===== src/rtl/ara_pkg.sv =====
// Shared types for the accelerator issue buffer: the buffered request payload
// and the drain/flush sequencing states.
package ara_pkg;

   localparam int unsigned AccelXlen = 64;

   typedef struct packed {
      logic [31:0]          insn;
      logic [AccelXlen-1:0] rs1;
      logic [AccelXlen-1:0] rs2;
   } accel_issue_payload_t;

   typedef enum logic [1:0] {
      RUN   = 2'd0,
      DRAIN = 2'd1,
      DONE  = 2'd2
   } accel_issue_state_e;

endpackage


===== src/rtl/accel_issue_fifo.sv =====
// Storage and pointers for the accelerator issue buffer. Callers gate push/pop
// with full/empty; the head entry is presented combinationally on rdata_o.
module accel_issue_fifo
   import ara_pkg::*;
#(
   parameter int unsigned Depth  = 4,
   parameter type         data_t = accel_issue_payload_t
) (
   input  logic  clk_i,
   input  logic  rst_i,
   input  logic  push_i,
   input  data_t wdata_i,
   input  logic  pop_i,
   output data_t rdata_o,
   output logic  full_o,
   output logic  empty_o
);

   localparam int unsigned PtrW = $clog2(Depth);
   localparam int unsigned CntW = PtrW + 1;

   logic [PtrW-1:0] wptr_q, rptr_q;
   logic [CntW-1:0] count_q;
   data_t           mem_q [Depth];

   // NOTE: sequential state uses non-blocking assignments so every register samples pre-edge values.
   always_ff @(posedge clk_i) begin
      if (rst_i) begin
         wptr_q  <= '0;
         rptr_q  <= '0;
         count_q <= '0;
      end else begin
         if (push_i) wptr_q <= wptr_q + 1'b1;
         if (pop_i)  rptr_q <= rptr_q + 1'b1;
         unique case ({push_i, pop_i})
            2'b10:   count_q <= count_q + 1'b1;
            2'b01:   count_q <= count_q - 1'b1;
            default: count_q <= count_q;
         endcase
      end
   end

   // NOTE: the data array has no reset; count_q alone decides which entries are meaningful.
   always_ff @(posedge clk_i) begin
      if (push_i) mem_q[wptr_q] <= wdata_i;
   end

   assign rdata_o = mem_q[rptr_q];
   assign full_o  = (count_q == CntW'(Depth));
   assign empty_o = (count_q == '0);

endmodule


===== src/rtl/accel_issue_buffer.sv =====
// Decoupling FIFO between an accelerator instruction source and Ara, with
// outstanding tracking, drain/flush sequencing and optional stall counters
// (enabled by defining ACCEL_ISSUE_BUF_PERF_EN).
module accel_issue_buffer
   import ara_pkg::*;
#(
   parameter  int unsigned Depth          = 4,
   parameter  int unsigned XLEN           = AccelXlen,
   parameter  int unsigned MaxOutstanding = 8,
   localparam int unsigned OutW           = $clog2(MaxOutstanding + 1)
) (
   input  logic            clk_i,
   input  logic            rst_i,
   input  logic [31:0]     up_insn_i,
   input  logic [XLEN-1:0] up_rs1_i,
   input  logic [XLEN-1:0] up_rs2_i,
   input  logic            up_valid_i,
   output logic            up_ready_o,
   output logic [31:0]     dn_insn_o,
   output logic [XLEN-1:0] dn_rs1_o,
   output logic [XLEN-1:0] dn_rs2_o,
   output logic            dn_valid_o,
   input  logic            dn_ready_i,
   input  logic            resp_valid_i,
   input  logic [XLEN-1:0] resp_result_i,
   input  logic            resp_error_i,
   output logic            resp_ready_o,
   input  logic            flush_i,
   output logic            flush_done_o,
   output logic [OutW-1:0] outstanding_o,
   output logic            idle_o,
   output logic            error_o
`ifdef ACCEL_ISSUE_BUF_PERF_EN
   ,
   output logic [63:0]     perf_up_stall_o,
   output logic [63:0]     perf_dn_stall_o
`endif
);

   accel_issue_state_e   state_q, state_d;
   logic [OutW-1:0]      out_q, out_d;
   logic                 error_q, error_d;
   logic                 push, pop, full, empty, resp_match;
   accel_issue_payload_t wdata, rdata;

   accel_issue_fifo #(
      .Depth  (Depth),
      .data_t (accel_issue_payload_t)
   ) u_fifo (
      .clk_i   (clk_i),
      .rst_i   (rst_i),
      .push_i  (push),
      .wdata_i (wdata),
      .pop_i   (pop),
      .rdata_o (rdata),
      .full_o  (full),
      .empty_o (empty)
   );

   assign wdata      = '{insn: up_insn_i, rs1: up_rs1_i, rs2: up_rs2_i};
   assign up_ready_o = !full && (state_q == RUN);
   assign push       = up_valid_i && up_ready_o;
   assign dn_valid_o = !empty && (out_q < OutW'(MaxOutstanding));
   assign pop        = dn_valid_o && dn_ready_i;
   // A response with nothing outstanding is a protocol error and must not underflow.
   assign resp_match = resp_valid_i && (out_q != '0);

   // Head data is masked while empty so the unreset array never leaks out.
   assign dn_insn_o = empty ? '0 : rdata.insn;
   assign dn_rs1_o  = empty ? '0 : rdata.rs1;
   assign dn_rs2_o  = empty ? '0 : rdata.rs2;

   // NOTE: every always_comb output gets a default first so no path infers a latch.
   always_comb begin
      state_d = state_q;
      out_d   = out_q;
      error_d = error_q;
      if (resp_valid_i && (resp_error_i || (out_q == '0))) error_d = 1'b1;
      unique case ({pop, resp_match})
         2'b10:   out_d = out_q + 1'b1;
         2'b01:   out_d = out_q - 1'b1;
         default: out_d = out_q;
      endcase
      unique case (state_q)
         RUN:     if (flush_i) state_d = DRAIN;
         DRAIN:   if (empty && (out_q == '0)) state_d = DONE;
         DONE:    state_d = RUN;
         default: state_d = RUN;
      endcase
   end

   always_ff @(posedge clk_i) begin
      if (rst_i) begin
         state_q <= RUN;
         out_q   <= '0;
         error_q <= 1'b0;
      end else begin
         state_q <= state_d;
         out_q   <= out_d;
         error_q <= error_d;
      end
   end

   assign resp_ready_o  = 1'b1;
   assign flush_done_o  = (state_q == DONE);
   assign outstanding_o = out_q;
   assign idle_o        = empty && (out_q == '0) && (state_q == RUN);
   assign error_o       = error_q;

`ifdef ACCEL_ISSUE_BUF_PERF_EN
   logic [63:0] perf_up_q, perf_dn_q;

   always_ff @(posedge clk_i) begin
      if (rst_i) begin
         perf_up_q <= '0;
         perf_dn_q <= '0;
      end else begin
         if (up_valid_i && !up_ready_o) perf_up_q <= perf_up_q + 64'd1;
         if (dn_valid_o && !dn_ready_i) perf_dn_q <= perf_dn_q + 64'd1;
      end
   end

   assign perf_up_stall_o = perf_up_q;
   assign perf_dn_stall_o = perf_dn_q;
`endif

endmodule


===== config.mk =====
export PLATFORM = asap7
export DESIGN_NAME = accel_issue_buffer
export DESIGN_NICKNAME = d
export VERILOG_FILES = /design/src/rtl/ara_pkg.sv /design/src/rtl/accel_issue_fifo.sv /design/src/rtl/accel_issue_buffer.sv
export SDC_FILE = /design/constraint.sdc
export NUM_CORES = 1
export LEC_CHECK = 0
export BUFFER_PORTS_ARGS = -buffer_cell BUFx4_ASAP7_75t_R
export CAP_MARGIN = 5
export CORE_MARGIN = 1.5
export CORE_UTILIZATION = 30
export CORNER = BC
export CTS_CLUSTER_DIAMETER = 20
export DETAILED_ROUTE_END_ITERATION = 8
export SETUP_SLACK_MARGIN = 40.0
export SYNTH_ARGS = -nofsm -noshare
export SYNTH_HDL_FRONTEND = slang
export SYNTH_SLANG_ARGS = --single-unit

===== constraint.sdc =====
# times in ps, capacitances in fF
create_clock -name clk_i -period 204 [get_ports clk_i]
set_input_delay 40.8 -clock clk_i [delete_from_list [all_inputs] [get_ports clk_i]]
set_output_delay 40.8 -clock clk_i [all_outputs]
set_load 3 [all_outputs]

===== asap7_excerpts/config.mk =====
# Excerpt of asap7/config.mk
# A value set with ?= is a default, which the design's own settings replace.
export DONT_USE_CELLS          = *x1p*_ASAP7* *xp*_ASAP7*
export DONT_USE_CELLS          += SDF* ICG*
export IO_PLACER_H             ?= M4
export IO_PLACER_V             ?= M5
export PLACE_DENSITY ?= 0.60
export MIN_ROUTING_LAYER       ?= M2
export MIN_CLK_ROUTING_LAYER   ?= M4
export MAX_ROUTING_LAYER       ?= M7

===== asap7_excerpts/tech.lef =====
# Excerpt of asap7/lef/asap7_tech_1x_201209.lef
LAYER M2
  TYPE ROUTING ;
  DIRECTION HORIZONTAL ;
  WIDTH 0.018 ;
  PITCH 0.045 0.036 ;
END M2
LAYER M3
  TYPE ROUTING ;
  DIRECTION VERTICAL ;
  PITCH 0.036 ;
  WIDTH 0.018 ;
END M3
LAYER M4
  TYPE ROUTING ;
  DIRECTION HORIZONTAL ;
  PITCH 0.048 ;
  WIDTH 0.024 ;
END M4
LAYER M5
  TYPE ROUTING ;
  DIRECTION VERTICAL ;
  PITCH 0.048 ;
  WIDTH 0.024 ;
END M5
LAYER M6
  TYPE ROUTING ;
  DIRECTION HORIZONTAL ;
  PITCH 0.064 ;
  WIDTH 0.032 ;
END M6
LAYER M7
  TYPE ROUTING ;
  DIRECTION VERTICAL ;
  PITCH 0.064 ;
  WIDTH 0.032 ;
  TYPE ROUTING ;
  DIRECTION VERTICAL ;
END M7
# Excerpt of asap7/lef/asap7sc7p5t_28_R_1x_220121a.lef
SITE asap7sc7p5t
  CLASS CORE ;
  SIZE 0.054 BY 0.270 ;
END asap7sc7p5t

===== asap7_excerpts/setRC.tcl =====
# Excerpt of asap7/setRC.tcl
# Resistance in kohm and capacitance in fF, per um of wire. Final timing uses extracted values instead.
set_layer_rc -layer M2 -resistance 4.62311E-02 -capacitance 1.84542E-01
set_layer_rc -layer M3 -resistance 3.63251E-02 -capacitance 1.53955E-01
set_layer_rc -layer M4 -resistance 2.03083E-02 -capacitance 1.89434E-01
set_layer_rc -layer M5 -resistance 1.93005E-02 -capacitance 1.71593E-01
set_layer_rc -layer M6 -resistance 1.18619E-02 -capacitance 1.76146E-01
set_layer_rc -layer M7 -resistance 1.25311E-02 -capacitance 1.47030E-01
set_wire_rc -signal -resistance 3.23151E-02 -capacitance 1.73323E-01
set_wire_rc -clock -resistance 5.13971E-02 -capacitance 1.44549E-01

===== asap7_excerpts/cells.lib =====
/* Parts of the Liberty data used for synthesis and timing (excerpt, values as in the source). It
   holds, for a selection of cell families, the type with the most instances after synthesis of run
   1. It also covers part of the worst setup path after synthesis of run 1. Delay tables are given
   for some arcs of that path, cut to the rows and columns near its slews and loads. Where several
   tables fit an arc's edges, the slowest sets its delay; tables that set no delay on this path are
   left out. Units and nominal conditions, the same in each file, are given once. Everything else is
   left out. */
/* asap7/lib/NLDM/asap7sc7p5t_AO_RVT_FF_nldm_211120.lib.gz */
library (asap7sc7p5t_AO_RVT_FF_nldm_211120) {
  delay_model : table_lookup;
  capacitive_load_unit (1,ff);
  leakage_power_unit : "1pW";
  time_unit : "1ps";
  voltage_unit : "1V";
  nom_temperature : 0;
  nom_voltage : 0.77;
  operating_conditions (PVT_0P77V_0C) {
    process : 1;
    temperature : 0;
    voltage : 0.77;
  }
  lu_table_template (delay_template_7x7_x1) {
    variable_1 : input_net_transition;
    variable_2 : total_output_net_capacitance;
  }
  cell (AO21x1_ASAP7_75t_R) {
    area : 0.08748;
    leakage_power () {
      value : 82.0151;
    }
    pin (Y) {
      direction : output;
      function : "(A1 * A2) + (B)";
    }
    pin (A1) {
      direction : input;
      capacitance : 0.620008;
      rise_capacitance : 0.620008;
      fall_capacitance : 0.611597;
    }
    pin (A2) {
      direction : input;
      capacitance : 0.634173;
      rise_capacitance : 0.634173;
      fall_capacitance : 0.634001;
    }
    pin (B) {
      direction : input;
      capacitance : 0.634463;
      rise_capacitance : 0.626818;
      fall_capacitance : 0.634463;
    }
  }
  cell (AOI211x1_ASAP7_75t_R) {
    area : 0.17496;
    pin (Y) {
      direction : output;
      function : "(!A1 * !B * !C) + (!A2 * !B * !C)";
      timing () {
        related_pin : "B";
        timing_sense : negative_unate;
        timing_type : combinational;
        when : "(!A1 * A2 * !C)";
        cell_fall (delay_template_7x7_x1) {
          index_1 ("20, 40");
          index_2 ("2.88, 5.76, 11.52");
          values ( \
            "16.5034, 23.271, 36.5158", \
            "21.5133, 29.5156, 42.9439" \
          );
        }
      }
    }
    pin (A1) {
      direction : input;
      capacitance : 0.91577;
      rise_capacitance : 0.9071;
      fall_capacitance : 0.91577;
    }
    pin (A2) {
      direction : input;
      capacitance : 0.997;
      rise_capacitance : 0.981187;
      fall_capacitance : 0.997;
    }
    pin (B) {
      direction : input;
      capacitance : 0.975073;
      rise_capacitance : 0.958762;
      fall_capacitance : 0.975073;
    }
    pin (C) {
      direction : input;
      capacitance : 1.05968;
      rise_capacitance : 1.05968;
      fall_capacitance : 1.05803;
    }
  }
}
/* asap7/lib/NLDM/asap7sc7p5t_INVBUF_RVT_FF_nldm_220122.lib.gz */
library (asap7sc7p5t_INVBUF_RVT_FF_nldm_211120) {
  lu_table_template (delay_template_7x7_x1) {
    variable_1 : input_net_transition;
    variable_2 : total_output_net_capacitance;
  }
  cell (BUFx2_ASAP7_75t_R) {
    area : 0.0729;
    pin (Y) {
      direction : output;
      function : "A";
      timing () {
        related_pin : "A";
        timing_sense : positive_unate;
        timing_type : combinational;
        cell_rise (delay_template_7x7_x1) {
          index_1 ("5, 10");
          index_2 ("2.88, 5.76, 11.52");
          values ( \
            "15.1458, 19.2469, 27.0069", \
            "16.6819, 20.7855, 28.5441" \
          );
        }
      }
    }
    pin (A) {
      direction : input;
      capacitance : 0.577042;
      rise_capacitance : 0.577042;
      fall_capacitance : 0.576706;
    }
  }
  cell (INVx1_ASAP7_75t_R) {
    area : 0.04374;
    leakage_power () {
      value : 32.6162;
    }
    pin (Y) {
      direction : output;
      function : "!A";
      timing () {
        related_pin : "A";
        timing_sense : negative_unate;
        timing_type : combinational;
        cell_fall (delay_template_7x7_x1) {
          index_1 ("10, 20, 40");
          index_2 ("0.72, 1.44");
          values ( \
            "5.91043, 7.93671", \
            "7.4414, 10.1602", \
            "9.35102, 13.0167" \
          );
        }
      }
    }
    pin (A) {
      direction : input;
      capacitance : 0.683716;
      rise_capacitance : 0.683678;
      fall_capacitance : 0.683716;
    }
  }
}
/* asap7/lib/NLDM/asap7sc7p5t_SIMPLE_RVT_FF_nldm_211120.lib.gz */
library (asap7sc7p5t_SIMPLE_RVT_FF_nldm_250407) {
  lu_table_template (delay_template_7x7) {
    variable_1 : input_net_transition;
    variable_2 : total_output_net_capacitance;
  }
  cell (AND3x1_ASAP7_75t_R) {
    area : 0.08748;
    cell_leakage_power : 64.4823;
    leakage_power () {
      value : 64.4823;
    }
    pin (Y) {
      direction : output;
      function : "(A * B * C)";
    }
    pin (A) {
      direction : input;
      capacitance : 0.653322;
      rise_capacitance : 0.652422;
      fall_capacitance : 0.653322;
    }
    pin (B) {
      direction : input;
      capacitance : 0.612447;
      rise_capacitance : 0.612447;
      fall_capacitance : 0.601276;
    }
    pin (C) {
      direction : input;
      capacitance : 0.645417;
      rise_capacitance : 0.645417;
      fall_capacitance : 0.633478;
    }
  }
  cell (AND4x1_ASAP7_75t_R) {
    area : 0.10206;
    pin (Y) {
      direction : output;
      function : "(A * B * C * D)";
      timing () {
        related_pin : "A";
        timing_sense : positive_unate;
        timing_type : combinational;
        cell_rise (delay_template_7x7) {
          index_1 ("10, 20, 40, 80");
          index_2 ("0.72, 1.44, 2.88");
          values ( \
            "20.1919, 23.0759, 27.9072", \
            "22.7831, 25.654, 30.4707", \
            "26.5672, 29.4923, 34.4487", \
            "32.1184, 34.9977, 39.8546" \
          );
        }
      }
    }
    pin (A) {
      direction : input;
      capacitance : 0.65759;
      rise_capacitance : 0.656388;
      fall_capacitance : 0.65759;
    }
    pin (B) {
      direction : input;
      capacitance : 0.613859;
      rise_capacitance : 0.613859;
      fall_capacitance : 0.603316;
    }
    pin (C) {
      direction : input;
      capacitance : 0.612111;
      rise_capacitance : 0.612111;
      fall_capacitance : 0.600632;
    }
    pin (D) {
      direction : input;
      capacitance : 0.630056;
      rise_capacitance : 0.630056;
      fall_capacitance : 0.617848;
    }
  }
  cell (FAx1_ASAP7_75t_R) {
    area : 0.20412;
    pin (CON) {
      direction : output;
      function : "(!A * !B) + (!A * !CI) + (!B * !CI)";
      timing () {
        related_pin : "CI";
        timing_sense : negative_unate;
        timing_type : combinational;
        when : "(!A * B)";
        cell_rise (delay_template_7x7) {
          index_1 ("20, 40, 80");
          index_2 ("0.72, 1.44");
          values ( \
            "17.9819, 21.8717", \
            "23.0376, 27.7676", \
            "29.8491, 36.0523" \
          );
        }
      }
    }
    pin (SN) {
      direction : output;
      function : "(A * B * !CI) + (A * !B * CI) + (!A * B * CI) + (!A * !B * !CI)";
    }
    pin (A) {
      direction : input;
      capacitance : 2.04328;
      rise_capacitance : 2.04328;
      fall_capacitance : 2.0414;
    }
    pin (B) {
      direction : input;
      capacitance : 2.24198;
      rise_capacitance : 2.23871;
      fall_capacitance : 2.24198;
    }
    pin (CI) {
      direction : input;
      capacitance : 1.65129;
      rise_capacitance : 1.64904;
      fall_capacitance : 1.65129;
    }
  }
  cell (OR3x1_ASAP7_75t_R) {
    area : 0.08748;
    pin (Y) {
      direction : output;
      function : "(A) + (B) + (C)";
      timing () {
        related_pin : "B";
        timing_sense : positive_unate;
        timing_type : combinational;
        cell_fall (delay_template_7x7) {
          index_1 ("5, 10, 20, 40");
          index_2 ("1.44, 2.88, 5.76");
          values ( \
            "21.7814, 26.0397, 33.4254", \
            "22.8326, 27.0857, 34.4821", \
            "25.0305, 29.2927, 36.6892", \
            "28.6273, 33.0291, 40.5594" \
          );
        }
      }
    }
    pin (A) {
      direction : input;
      capacitance : 0.653695;
      rise_capacitance : 0.653695;
      fall_capacitance : 0.652467;
    }
    pin (B) {
      direction : input;
      capacitance : 0.613187;
      rise_capacitance : 0.60146;
      fall_capacitance : 0.613187;
    }
    pin (C) {
      direction : input;
      capacitance : 0.646268;
      rise_capacitance : 0.633163;
      fall_capacitance : 0.646268;
    }
  }
}
/* asap7/lib/NLDM/asap7sc7p5t_SEQ_RVT_FF_nldm_220123.lib */
library (asap7sc7p5t_SEQ_RVT_FF_nldm_220123) {
  cell (DFFHQNx1_ASAP7_75t_R) {
    area : 0.2916;
    leakage_power () {
      value : 150.698;
    }
    pin (QN) {
      direction : output;
      function : "IQN";
    }
    pin (CLK) {
      direction : input;
      capacitance : 0.52201;
      rise_capacitance : 0.517449;
      fall_capacitance : 0.52201;
    }
    pin (D) {
      direction : input;
      capacitance : 0.62135;
      rise_capacitance : 0.62135;
      fall_capacitance : 0.619256;
    }
    ff (IQN,IQNN) {
      clocked_on : "CLK";
      next_state : "!D";
    }
  }
}

-- Use of the excerpt's cells after synthesis of run 1
- cells by type (cell ; count ; total area (um^2)):
    DFFHQNx1 ; 656 ; 191.290
    INVx1 ; 656 ; 28.693
    AND3x1 ; 485 ; 42.428
    AO21x1 ; 382 ; 33.417
    BUFx2 ; 271 ; 19.756
    AND4x1 ; 5 ; 0.510
    OR3x1 ; 5 ; 0.437
    AOI211x1 ; 4 ; 0.700
    FAx1 ; 1 ; 0.204
    other types (22) ; 1357 ; 138.597
    total ; 3822 ; 456.033

-- Worst setup path after synthesis of run 1, arc by arc
OpenSTA, ideal clock, no wires.
- path type: register to register
- clock arrival at the launching flip-flop: 0.0 ps
- arc by arc (cell ; pins ; edges ; input slew (ps) ; output load (fF) ; cell delay (ps)):
    DFFHQNx1 ; CLK -> QN ; rise -> rise ; 0.0 ; 4.46 ; 46.0
    AND4x1 ; A -> Y ; rise -> rise ; 34.7 ; 0.58 ; 25.0
    BUFx2 ; A -> Y ; rise -> rise ; 9.9 ; 6.19 ; 21.4
    AOI211x1 ; B -> Y ; rise -> fall ; 21.2 ; 3.90 ; 19.2
    FAx1 ; CI -> CON ; fall -> rise ; 45.8 ; 1.34 ; 28.3
    INVx1 ; A -> Y ; rise -> fall ; 39.1 ; 0.61 ; 8.7
    OR3x1 ; B -> Y ; fall -> fall ; 11.1 ; 2.04 ; 24.9
    OA221x2 ; B1 -> Y ; fall -> fall ; 15.0 ; 0.63 ; 23.2
    AO21x1 ; B -> Y ; fall -> fall ; 8.0 ; 0.62 ; 15.4
- arrival time: 211.9 ps
- data required time: 196.3 ps
- path slack: -15.6 ps

==> reports/metrics.csv, run 1 <==
stage;metric;value;unit
setup_path;kind of critical path;reg2out;
cts;Root Buffer;BUFx8;
timing;max-slew violations;0;
power;Power per Cell Area;44800;nW/µm²
detailed_routing;Post-Route WL;13.6;mm
setup_path;CP required;163;ps
setup_path;Critical-path top delay cell;DFFHQNx3;
floorplanning;core region area;1500;µm²
timing;Slew @ Worst Pin;114;ps
synth;fraction of registers with async set or reset after synthesis;0;%
detailed_routing;DRT Pass-1 Iters;4;
detailed_routing;Top Metal Used;M5;
timing;Final min period;315;ps
detailed_routing;vias;36800;
synth;Synth Cell Area;456;µm²
setup_path;CP max stage delay;56;ps
synth;post-synth cell types;31;
synth;syn_area_per_cell;0.119;µm²
floorplanning;die width;42.0;µm
detailed_routing;WL M2;5.26;mm
floorplanning;Starting Density;30.3;%
cts;worst-case clock buffer depth;3;
layout;# fillers;7151;
timing;RSZ-0062 raised after global routing;yes;
setup_path;critical path fanouts, max;10;
layout;Post-Layout Inst Area;564;µm²
setup_path;Crit path arrival time;274;ps
status;failing checks;negative setup slack;
placed_design;I/O Buffers;335;
synth;Post-Syn Nets;4054;
detailed_routing;DR DRC count;0;
detailed_routing;post-DR vias/cell;7.53;
cts;total CTS buffers;38;
placed_design;Post-DP HPWL;8.81;mm
cts;worst skew pair latency;77;ps
global_route;first-pass GRT wire length;19.5;mm
setup_path;type of origin of the critical path;flop;
synth;Seq/Total Area, Yosys;41.9;%
placed_design;Placed Cells;4416;
layout;Multi-input gate area;209;µm²
cts;Reg clk slew, reported paths;19;ps
setup_path;CP Capture Type;output port;
cts;CTS sink count;656;
placed_design;GPL Wtd Cong;0.552;
cts;H-Tree Depth;2;
timing;crit share post-route;155;%
floorplanning;# rows;143;
layout;# diodes;0;
layout;P&R area growth vs syn;23.7;%
job;max cap viols;0;
detailed_routing;post-route ant nets;0;
floorplanning;Top Ports;401;
layout;fin cells;4878;
power;LEAKAGE;402;nW
worst_hold_path;HP Class;in2reg;
timing;Final Hold Fails;0;
detailed_routing;1st-iter DRT viols;728;
timing;Setup-failing EPs final;642;
layout;share of cells above drive strength 1;40.9;%
timing;max_slew headroom;64.4;%
placed_design;placed inst area;504;µm²
layout;Seq. cell area;191;µm²
floorplanning;DIE HEIGHT;42.0;µm
synth;Ys Warns;1;
timing;Max Freq;3170;MHz
timing;Clock Skew;8.92;ps
detailed_routing;M3 routed WL;6.72;mm
synth;#FFs+latches synth;656;
detailed_routing;post-DR wirelength/cell;2.79;µm
global_route;GRT overflow;0;
power;Max VDD drop;0.0136;V
synth;synthesized instance count;3822;
global_route;Total GRT Usage;8.75;%
global_route;largest net degree at the start of global routing;50;
setup_path;Crit path top cell by count;BUFx12f;
synth;Most used DFF post-synth;DFFHQNx1;
floorplanning;DIE AREA;1760;µm²
detailed_routing;WL M4;1.17;mm
global_route;vias in the first global route;32500;
layout;fin nets;4723;
timing;Final Worst Setup Slack;-111;ps
cts;CTS tree;built;
status;status;finished, violations left;
setup_path;CP Cell Sequence;BUFx12f > BUFx4f > BUFx12f > BUFx6f > NAND2x1 > OA211x2 > OA21x2 > BUFx4;
==> layout by cell type, fill, tap and decap left out, types with 2 or more instances in the layout <==
master and count:
BUFx12 6, BUFx8 6, AND2x2 7, DFFHQNx1 650, BUFx24 4, AOI211x1 4
AO21x2 105, AND3x1 485, DFFHQNx3 3, BUFx4f 29, NAND2x2 15, OR2x2 3
BUFx2 340, BUFx16f 40, OAI21x1 2, INVx3 6, NOR2x1 5, AND4x1 5
NAND2x1 312, AO21x1 382, BUFx6f 193, OA21x2 324, OA211x2 327, DFFHQNx2 3
BUFx12f 49, AOI21x1 2, BUFx3 117, OR3x1 5, OR4x1 161, INVx1 654
BUFx4 261
==> layout make-up <==
| class | instances | share of cell area, % |
|---|---|---|
| clock buffers | 61 | 2.81 |
| clock inverters | 8 | 0.238 |
| inverters | 656 | 5.11 |
| multi-input cells | 2152 | 37.0 |
| flip-flops and latches | 656 | 33.9 |
| well taps | 358 | 1.85 |
| tie cells | 1 | 0.00776 |
| repair buffers | 985 | 19.1 |
| repair inverters | 1 | 0.0155 |
==> cells in the mapped netlist (3+ instances only) <==
| cell | instances | area share [%] |
|---|---|---|
| DFFHQNx1 | 656 | 42 |
| INVx1 | 656 | 6.3 |
| AND3x1 | 485 | 9.3 |
| AO21x1 | 382 | 7.3 |
| OA211x2 | 327 | 8.4 |
| NAND2x1 | 324 | 6.2 |
| OA21x2 | 324 | 7.3 |
| BUFx2 | 271 | 4.3 |
| OR4x1 | 161 | 3.6 |
| AO21x2 | 105 | 2.3 |
| BUFx3 | 66 | 1.3 |
| BUFx6f | 16 | 0.51 |
| AND2x2 | 7 | 0.13 |
| AND4x1 | 5 | 0.11 |
| NOR2x1 | 5 | 0.096 |
| OR3x1 | 5 | 0.096 |
| AOI211x1 | 4 | 0.15 |
| BUFx4f | 4 | 0.10 |
| NAND2x2 | 3 | 0.096 |
| OR2x2 | 3 | 0.058 |
==> logic make-up (layout without fill, tap and decap cells) <==
| family | Yosys count | after routing | synth area share [%] |
|---|---|---|---|
| AO/OA/AOI/OAI | 1148 | 1148 | 25.6 |
| XOR/XNOR | 1 | 1 | 0.0352 |
| adder cells (fa/ha/maj) | 1 | 1 | 0.0448 |
| buffers and inverters | 1013 | 1711 | 12.5 |
| flip-flops | 656 | 656 | 41.9 |
| other | 1 | 1 | 0.00959 |
| AND/OR/NAND/NOR | 1002 | 1002 | 19.8 |
==> stage by stage <==
stage | worst slack [ps] | setup TNS (ps) | hold slack [ps] | total power [W] | util, %
finish | -111 | -19532 | 8.34 | 0.0253 | 37.5
global route | -124 | -28103 | 0.0150 | 0.0260 | 37.5
CTS | -111 | -20326 | 0.000798 | 0.0251 | 36.9
detailed placement | -37.9 | -13542 | 44.5 | 0.0207 | 33.5
global placement | -34.7 | -13020 | 44.5 | 0.0207 | 33.5
floorplan | -8.72 | -8.72 | 43.6 | 0.0185 | -
==> path summary, 6_finish.rpt <==
check / startpoint / end / slack (ps) / depth (start not counted)
min reg2reg: u_fifo.mem_q[2][17]$_DFFE_PP_ / u_fifo.mem_q[2][17]$_DFFE_PP_ / 45 / 2
min: up_rs2_i[63] / u_fifo.mem_q[0][63]$_DFFE_PP_ / 8 / 4
max reg2reg: u_fifo.count_q[0]$_SDFFE_PP0P_ / outstanding_o[2]$_SDFFE_PP0P_ / -24 / 8
max: flop / dn_insn_o[17] / -111 / 8
==> state kept, by name (all words and copies together), names as in the netlist, named ones only <==
signal and count:
error_o 1, outstanding_o 4, state_q 2, u_fifo.count_q 3
u_fifo.mem_q 640, u_fifo.rptr_q 2, u_fifo.wptr_q 2
==> per-layer routing <==
| layer | track usage, % | up-vias |
|---|---|---|
| M6 | 0 | 0 |
| M1 | - | 14100 |
| M3 | 18.4 | 2096 |
| M5 | 1.87 | 0 |
| M2 | 20.3 | 20200 |
| M7 | 0 | - |
| M4 | 1.81 | 324 |
==> critical path, delay by kind of cell, from the launching register on <==
kind	cells	cell delay, ps
flip-flops	1	56
buffers and inverters	5	89
AND/OR/NAND/NOR	1	8
AO/OA/AOI/OAI	2	37
==> repair_timing <==
item                                    4_1_cts  5_1_grt
pin swaps                                    31       23
gates resized for setup                     174      132
setup buffers                                 8       14
hold endpoints to repair                    646        1
endpoints found under the setup margin      822      824
gates cloned                                 17       20
hold buffers                                333        1
==> power by group <==
group	internal, W	switching [W]
clock network	0.00219	0.00187
logic	0.00590	0.00476
registers	0.00935	0.00120
No activity file was read; power rests on OpenSTA's default activity.
==> inputs of run 2 (changes only) <==
--- a/config.mk
+++ b/config.mk
@@ -12,6 +12,7 @@
 export CORNER = BC
 export CTS_CLUSTER_DIAMETER = 20
 export DETAILED_ROUTE_END_ITERATION = 8
+export PLACE_DENSITY = 0.52
 export SETUP_SLACK_MARGIN = 40.0
 export SYNTH_ARGS = -nofsm -noshare
 export SYNTH_HDL_FRONTEND = slang
==> run 2 against run 1 <==
  * The flow still finishes with violations (negative setup slack)
  * Design area shrank 1.6%
  * Total power down 0.96%
  * Combinational power hardly changed
  * Register-to-register slack got worse by 20 ps
==> reports/metrics.csv, run 2 (same netlist as run 1, synthesis figures left out) <==
stage;metric;value;unit;change
status;status;finished, violations left;;unchanged
status;failing checks;negative setup slack;;unchanged
layout;# fillers;7349;;was 7,151
cts;total CTS buffers;38;;unchanged
cts;worst skew pair latency;78;ps;was 77 ps
timing;Max Freq;3200;MHz;was 3170 MHz
layout;largest register by flop count;u_fifo.mem_q;;unchanged
layout;Multi-input gate area;208;µm²;was 209 µm²
power;part of the power in registers;42.0;%;was 41.7%
job;max cap viols;0;;unchanged
detailed_routing;post-route ant nets;0;;unchanged
power;total internal power;0.0173;W;was 0.0174 W
setup_path;CP required;163;ps;about the same
floorplanning;DIE HEIGHT;42.0;µm;unchanged
placed_design;Post-DP HPWL;8.80;mm;was 8.81 mm
layout;Seq. cell area;191;µm²;about the same
cts;worst-case clock buffer depth;3;;unchanged
layout;# diodes;0;;unchanged
worst_hold_path;HP Class;in2reg;;unchanged
setup_path;CP max stage delay;54;ps;was 56 ps
power;Max VDD drop;0.0129;V;was 0.0136 V
power;LEAKAGE;383;nW;was 402 nW
setup_path;CP Cell Sequence;BUFx12f > BUFx12f > BUFx12f > NAND2x1 > OA211x2 > OA21x2 > BUFx4;;was BUFx12f > BUFx4f > BUFx12f > BUFx6f > NAND2x1 > OA211x2 > OA21x2 > BUFx4
setup_path;Critical-path top delay cell;DFFHQNx3;;unchanged
detailed_routing;DR DRC count;0;;unchanged
setup_path;critical path fanouts, max;16;;was 10
timing;RSZ-0062 raised after global routing;yes;;unchanged
layout;commonest cells after routing, fill and taps aside;INVx1 (651), DFFHQNx1 (650), AND3x1 (484);;was INVx1 (654), DFFHQNx1 (650), AND3x1 (485)
detailed_routing;post-DR wirelength/cell;2.81;µm;was 2.79 µm
power;Sw Ratio;30.9;%;was 31.0%
detailed_routing;vias;36200;;was 36,800
layout;share of cells above drive strength 1;40.5;%;was 40.9%
cts;H-Tree Depth;2;;unchanged
timing;crit share post-route;153;%;was 155%
global_route;first-pass GRT wire length;19.5;mm;about the same
floorplanning;core region area;1500;µm²;unchanged
floorplanning;DIE AREA;1760;µm²;unchanged
global_route;largest net degree at the start of global routing;62;;was 50
cts;Reg clk slew, reported paths;14;ps;was 19 ps
power;clock share of power;15.8;%;was 16.1%
cts;CTS sink count;656;;unchanged
floorplanning;die width;42.0;µm;unchanged
placed_design;Setup WS pre-CTS;-29.5;ps;was -37.9 ps
timing;Slew @ Worst Pin;138;ps;was 114 ps
timing;Total Neg Setup Slack;-30201;ps;was -19,532 ps
timing;Final Worst Setup Slack;-109;ps;was -111 ps
detailed_routing;1st-iter DRT viols;809;;was 728
cts;CTS tree;built;;unchanged
timing;Clock Skew;10.1;ps;was 8.92 ps
setup_path;kind of critical path;reg2out;;unchanged
global_route;Total GRT Usage;8.82;%;was 8.75%
placed_design;I/O Buffers;335;;unchanged
detailed_routing;post-DR vias/cell;7.47;;was 7.53
detailed_routing;Post-Route WL;13.6;mm;about the same
global_route;vias in the first global route;31900;;was 32,500
timing;Final Hold Fails;0;;unchanged
layout;P&R area growth vs syn;21.7;%;was 23.7%
timing;Final min period;313;ps;was 315 ps
floorplanning;Top Ports;401;;unchanged
cts;Root Buffer;BUFx8;;unchanged
timing;max-slew violations;0;;unchanged
setup_path;Crit path top cell by count;BUFx12f;;unchanged
setup_path;CP Capture Type;output port;;unchanged
floorplanning;Starting Density;30.3;%;unchanged
timing;max_slew headroom;57.0;%;was 64.4%
timing;Setup-failing EPs final;810;;was 642
global_route;GRT overflow;0;;unchanged
placed_design;GPL Wtd Cong;0.549;;was 0.552
power;Power per Cell Area;45100;nW/µm²;was 44,800 nW/µm²
setup_path;CP delay by family, top;buffers and inverters;;unchanged
layout;fin nets;4692;;was 4,723
setup_path;type of origin of the critical path;flop;;unchanged
detailed_routing;DRT Pass-1 Iters;6;;was 4
setup_path;Crit path arrival time;272;ps;was 274 ps
timing;Hold Slack;8.07;ps;was 8.34 ps
layout;max reg flops;640;;unchanged
power;total power;0.0250;W;was 0.0253 W
layout;commonest non-fill, non-tap cell in the layout;INVx1;;unchanged
power;combinational fraction of design power;42.2;%;about the same
floorplanning;# rows;143;;unchanged
power;switching power total;0.00773;W;was 0.00784 W
setup_path;worst path bufs/invs;4;;was 5
-- run 2: worst paths after layout --
| kind | start | end | slack, ps | cells after the start |
|---|---|---|---|---|
| max reg2reg | u_fifo.count_q[2]$_SDFFE_PP0P_ | u_fifo.mem_q[0][9]$_DFFE_PP_ | -44 | 10 |
| min reg2reg | u_fifo.mem_q[2][133]$_DFFE_PP_ | u_fifo.mem_q[2][133]$_DFFE_PP_ | 45 | 2 |
| max | flop | dn_insn_o[26] | -109 | 7 |
| min | up_rs1_i[54] | u_fifo.mem_q[2][118]$_DFFE_PP_ | 8 | 4 |
-- run 2: per-stage QoR --
stage	area (µm²)	utilization, %	instances
after floorplan	457	-	3822
after global placement	504	33.5	4422
after detailed placement	504	33.5	4422
after CTS	546	36.3	4814
after global routing	555	36.9	4847
final	555	36.9	4847
-- run 2: worst reg2reg max path: cells and delay by family, from the launching register on --
kind / cells / stage delay, ps
buffers and inverters: 7 / 127
AND/OR/NAND/NOR: 1 / 9
AO/OA/AOI/OAI: 2 / 57
flip-flops: 1 / 46
-- run 2: cell type report --
class,instances,area share [%]
flip-flops and latches,656,34.5
clock buffers,63,2.79
repair buffers,955,17.9
clock inverters,6,0.113
inverters,656,5.20
multi-input cells,2152,37.6
tie cells,1,0.00788
well taps,358,1.88
-- run 2: timing repair --
action,CTS,global route
endpoints found under the setup margin,819,824
hold buffers,322,3
gates resized for setup,51,151
endpoints found under the hold margin,645,8
gates cloned,0,13
setup buffers,1,17
pin swaps,4,17
-- run 2: power by group through the flow --
stage | logic, W | registers (W) | clock network (W)
final | 0.0106 | 0.0105 | 0.00396
after global placement | 0.0100 | 0.0107 | 0
after global routing | 0.0111 | 0.0106 | 0.00414
after floorplan | 0.00788 | 0.0106 | 0
after detailed placement | 0.0100 | 0.0107 | 0
after CTS | 0.0103 | 0.0105 | 0.00400
-- run 2: per-layer routing --
metal	vias to the layer above	wire length [µm]	track usage, %
M1	14100	-	-
M2	20100	5870	21.9
M5	2	342	1.43
M3	1773	6430	17.6
M7	-	0	0
M4	294	981	1.79
M6	0	0	0
==> inputs of run 3 (changes only) <==
--- a/config.mk
+++ b/config.mk
@@ -5,7 +5,7 @@
 export SDC_FILE = /design/constraint.sdc
 export NUM_CORES = 1
 export LEC_CHECK = 0
-export BUFFER_PORTS_ARGS = -buffer_cell BUFx4_ASAP7_75t_R
+export BUFFER_PORTS_ARGS = -buffer_cell BUFx2_ASAP7_75t_R
 export CAP_MARGIN = 5
 export CORE_MARGIN = 1.5
 export CORE_UTILIZATION = 30
==> run 3 against run 2 <==
  * The run still ends with negative setup slack unresolved
  * Via count increased by 1.3%
  * Core utilization decreased by 0.35 points
  * Sequential power about the same
  * Die area unchanged
  * Non-clock buffer count increased by 60
  * Flip-flop and latch count unchanged
  * Clock power increased by 1%
  * Total power decreased by 0.96%
==> reports/metrics.csv, run 3 (same netlist as run 1, synthesis figures left out) <==
stage;metric;value;unit;change
setup_path;type of origin of the critical path;flop;;unchanged
timing;max-slew violations;0;;unchanged
power;total internal power;0.0170;W;was 0.0173 W
layout;max reg flops;640;;unchanged
global_route;GRT overflow;0;;unchanged
timing;Final Worst Setup Slack;-107;ps;was -109 ps
placed_design;GPL Wtd Cong;0.547;;was 0.549
setup_path;reg-to-reg endpoint;u_fifo.mem_q[0][63]$_DFFE_PP_;;was u_fifo.mem_q[0][9]$_DFFE_PP_
status;failing checks;negative setup slack;;unchanged
job;max cap viols;0;;unchanged
setup_path;CP required;163;ps;about the same
cts;worst-case clock buffer depth;3;;unchanged
setup_path;CP delay by family, top;buffers and inverters;;unchanged
layout;Multi-input gate area;208;µm²;about the same
layout;# fillers;7467;;was 7,349
setup_path;reg2reg start;u_fifo.count_q[1]$_SDFFE_PP0P_;;was u_fifo.count_q[2]$_SDFFE_PP0P_
status;status;finished, violations left;;unchanged
floorplanning;DIE HEIGHT;42.0;µm;unchanged
cts;Reg clk slew, reported paths;17;ps;was 14 ps
layout;Seq. cell area;191;µm²;unchanged
floorplanning;DIE AREA;1760;µm²;unchanged
cts;worst skew pair latency;76;ps;was 78 ps
detailed_routing;post-DR vias/cell;7.48;;was 7.47
detailed_routing;vias;36700;;was 36,200
worst_hold_path;Worst Hold Path EP;u_fifo.mem_q[3][108]$_DFFE_PP_;;was u_fifo.mem_q[2][118]$_DFFE_PP_
power;LEAKAGE;377;nW;was 383 nW
layout;fin cells;4906;;was 4,847
power;clock share of power;16.2;%;was 15.8%
power;total power;0.0248;W;was 0.0250 W
layout;P&R area growth vs syn;20.5;%;was 21.7%
detailed_routing;DR DRC count;0;;unchanged
setup_path;Crit path arrival time;270;ps;was 272 ps
global_route;vias in the first global route;32800;;was 31,900
power;switching power total;0.00777;W;was 0.00773 W
layout;commonest cells after routing, fill and taps aside;BUFx2 (695), INVx1 (654), DFFHQNx1 (650);;was INVx1 (651), DFFHQNx1 (650), AND3x1 (484)
floorplanning;die width;42.0;µm;unchanged
power;part of the power in registers;42.7;%;was 42.0%
worst_hold_path;HP Class;in2reg;;unchanged
setup_path;Critical-path top delay cell;DFFHQNx3;;unchanged
timing;Max Freq;3220;MHz;was 3200 MHz
detailed_routing;post-DR wirelength/cell;2.77;µm;was 2.81 µm
global_route;largest net degree at the start of global routing;52;;was 62
timing;Slew @ Worst Pin;81.9;ps;was 138 ps
cts;CTS sink count;656;;unchanged
layout;fin nets;4753;;was 4,692
setup_path;CP max stage delay;56;ps;was 54 ps
layout;largest register by flop count;u_fifo.mem_q;;unchanged
timing;Final Hold Fails;0;;unchanged
setup_path;worst path bufs/invs;5;;was 4
power;Max VDD drop;0.0152;V;was 0.0129 V
setup_path;critical path fanouts, max;9;;was 16
power;Sw Ratio;31.3;%;was 30.9%
floorplanning;core region area;1500;µm²;unchanged
detailed_routing;DRT Pass-1 Iters;5;;was 6
worst_hold_path;hold path depth;4;;unchanged
layout;Post-Layout Inst Area;550;µm²;was 555 µm²
setup_path;Worst Reg2Reg Path Length in Cells;7;;was 10
global_route;Total GRT Usage;8.85;%;was 8.82%
cts;Root Buffer;BUFx8;;unchanged
timing;max_slew headroom;74.4;%;was 57.0%
cts;CTS tree;built;;unchanged
setup_path;setup slack, reg-to-reg;-14;ps;was -44 ps
floorplanning;# rows;143;;unchanged
layout;# diodes;0;;unchanged
layout;Core Util, Final;36.6;%;was 36.9%
detailed_routing;1st-iter DRT viols;764;;was 809
cts;H-Tree Depth;2;;unchanged
placed_design;I/O Buffers;335;;unchanged
placed_design;Placed Cells;4431;;was 4,422
layout;commonest non-fill, non-tap cell in the layout;BUFx2;;was INVx1
timing;Setup-failing EPs final;452;;was 810
setup_path;CP Cell Sequence;BUFx6f > BUFx12f > BUFx12f > BUFx6f > NAND2x1 > OA211x2 > OA21x2 > BUFx3;;was BUFx12f > BUFx12f > BUFx12f > NAND2x1 > OA211x2 > OA21x2 > BUFx4
power;combinational fraction of design power;41.2;%;was 42.2%
placed_design;placed inst area;496;µm²;was 504 µm²
detailed_routing;Post-Route WL;13.6;mm;about the same
worst_hold_path;HP Start;up_rs1_i[44];;was up_rs1_i[54]
cts;total CTS buffers;39;;was 38
power;Power per Cell Area;45100;nW/µm²;about the same
detailed_routing;post-route ant nets;0;;unchanged
timing;Clock Skew;8.36;ps;was 10.1 ps
layout;share of cells above drive strength 1;41.2;%;was 40.5%
floorplanning;Starting Density;30.3;%;unchanged
timing;Hold Slack;11.0;ps;was 8.07 ps
timing;Final min period;311;ps;was 313 ps
timing;crit share post-route;152;%;was 153%
placed_design;Post-DP HPWL;8.89;mm;was 8.80 mm
global_route;first-pass GRT wire length;19.6;mm;was 19.5 mm
timing;RSZ-0062 raised after global routing;yes;;unchanged
setup_path;kind of critical path;reg2out;;unchanged
floorplanning;Top Ports;401;;unchanged
setup_path;CP Capture Type;output port;;unchanged
## run 3: final cells by class
cell class                 instances  share of cell area (%)
multi-input combinational       2152                    37.9
sequential                       656                    34.8
timing repair buffer            1015                    17.1
inverter                         656                    5.23
clock buffer                      59                    2.83
tap                              358                    1.90
clock inverter                     9                   0.223
tie                                1                 0.00796
## run 3: what timing repair did
item                                    in CTS  in global routing
endpoints found under the hold margin      647                  0
hold buffers                               390                  0
setup buffers                                3                  4
pin swaps                                    6                 13
gates cloned                                 3                  7
resized for setup                           95                 59
endpoints found under the setup margin     820                820
## run 3: tightest hold or removal path, stage by stage
cell and delay [ps]:
BUFx2 10, BUFx2 13, OR4x1 12, OA21x2 12
## run 3: power by group through the flow
stage	registers, W	clock network, W	logic, W
floorplan	0.0106	0	0.00788
global placement	0.0108	0	0.00975
detailed placement	0.0107	0	0.00976
CTS	0.0106	0.00407	0.0101
global route	0.0107	0.00420	0.0107
finish	0.0106	0.00401	0.0102
## run 3: worst max-delay path by stage
stage	from	to	slack [ps]	cells past startpoint
floorplan	outstanding_o[3]$_SDFFE_PP0P_	outstanding_o[2]$_SDFFE_PP0P_	-9	8
global placement	flop	dn_rs2_o[34]	-25	7
detailed placement	flop	dn_rs2_o[57]	-26	7
CTS	flop	dn_rs2_o[63]	-115	6
global route	flop	dn_rs2_o[63]	-124	7
finish	flop	dn_rs1_o[55]	-107	8
## run 3: routing by layer
layer / global-route usage, % / routed length, µm / vias to the layer above
M6: 0 / 0 / 0
M2: 21.1 / 5690 / 20400
M5: 1.53 / 357 / 0
M4: 1.98 / 1030 / 287
M1: - / - / 14200
M3: 18.2 / 6500 / 1769
M7: 0 / 0 / -
## run 3: per-stage QoR
step                      worst slack, ps  setup TNS, ps
after CTS                            -115         -19766
after floorplan                     -8.72          -8.72
after global placement              -25.0          -4908
final                                -107         -17386
after detailed placement            -25.7          -5234
after global routing                 -124         -22418
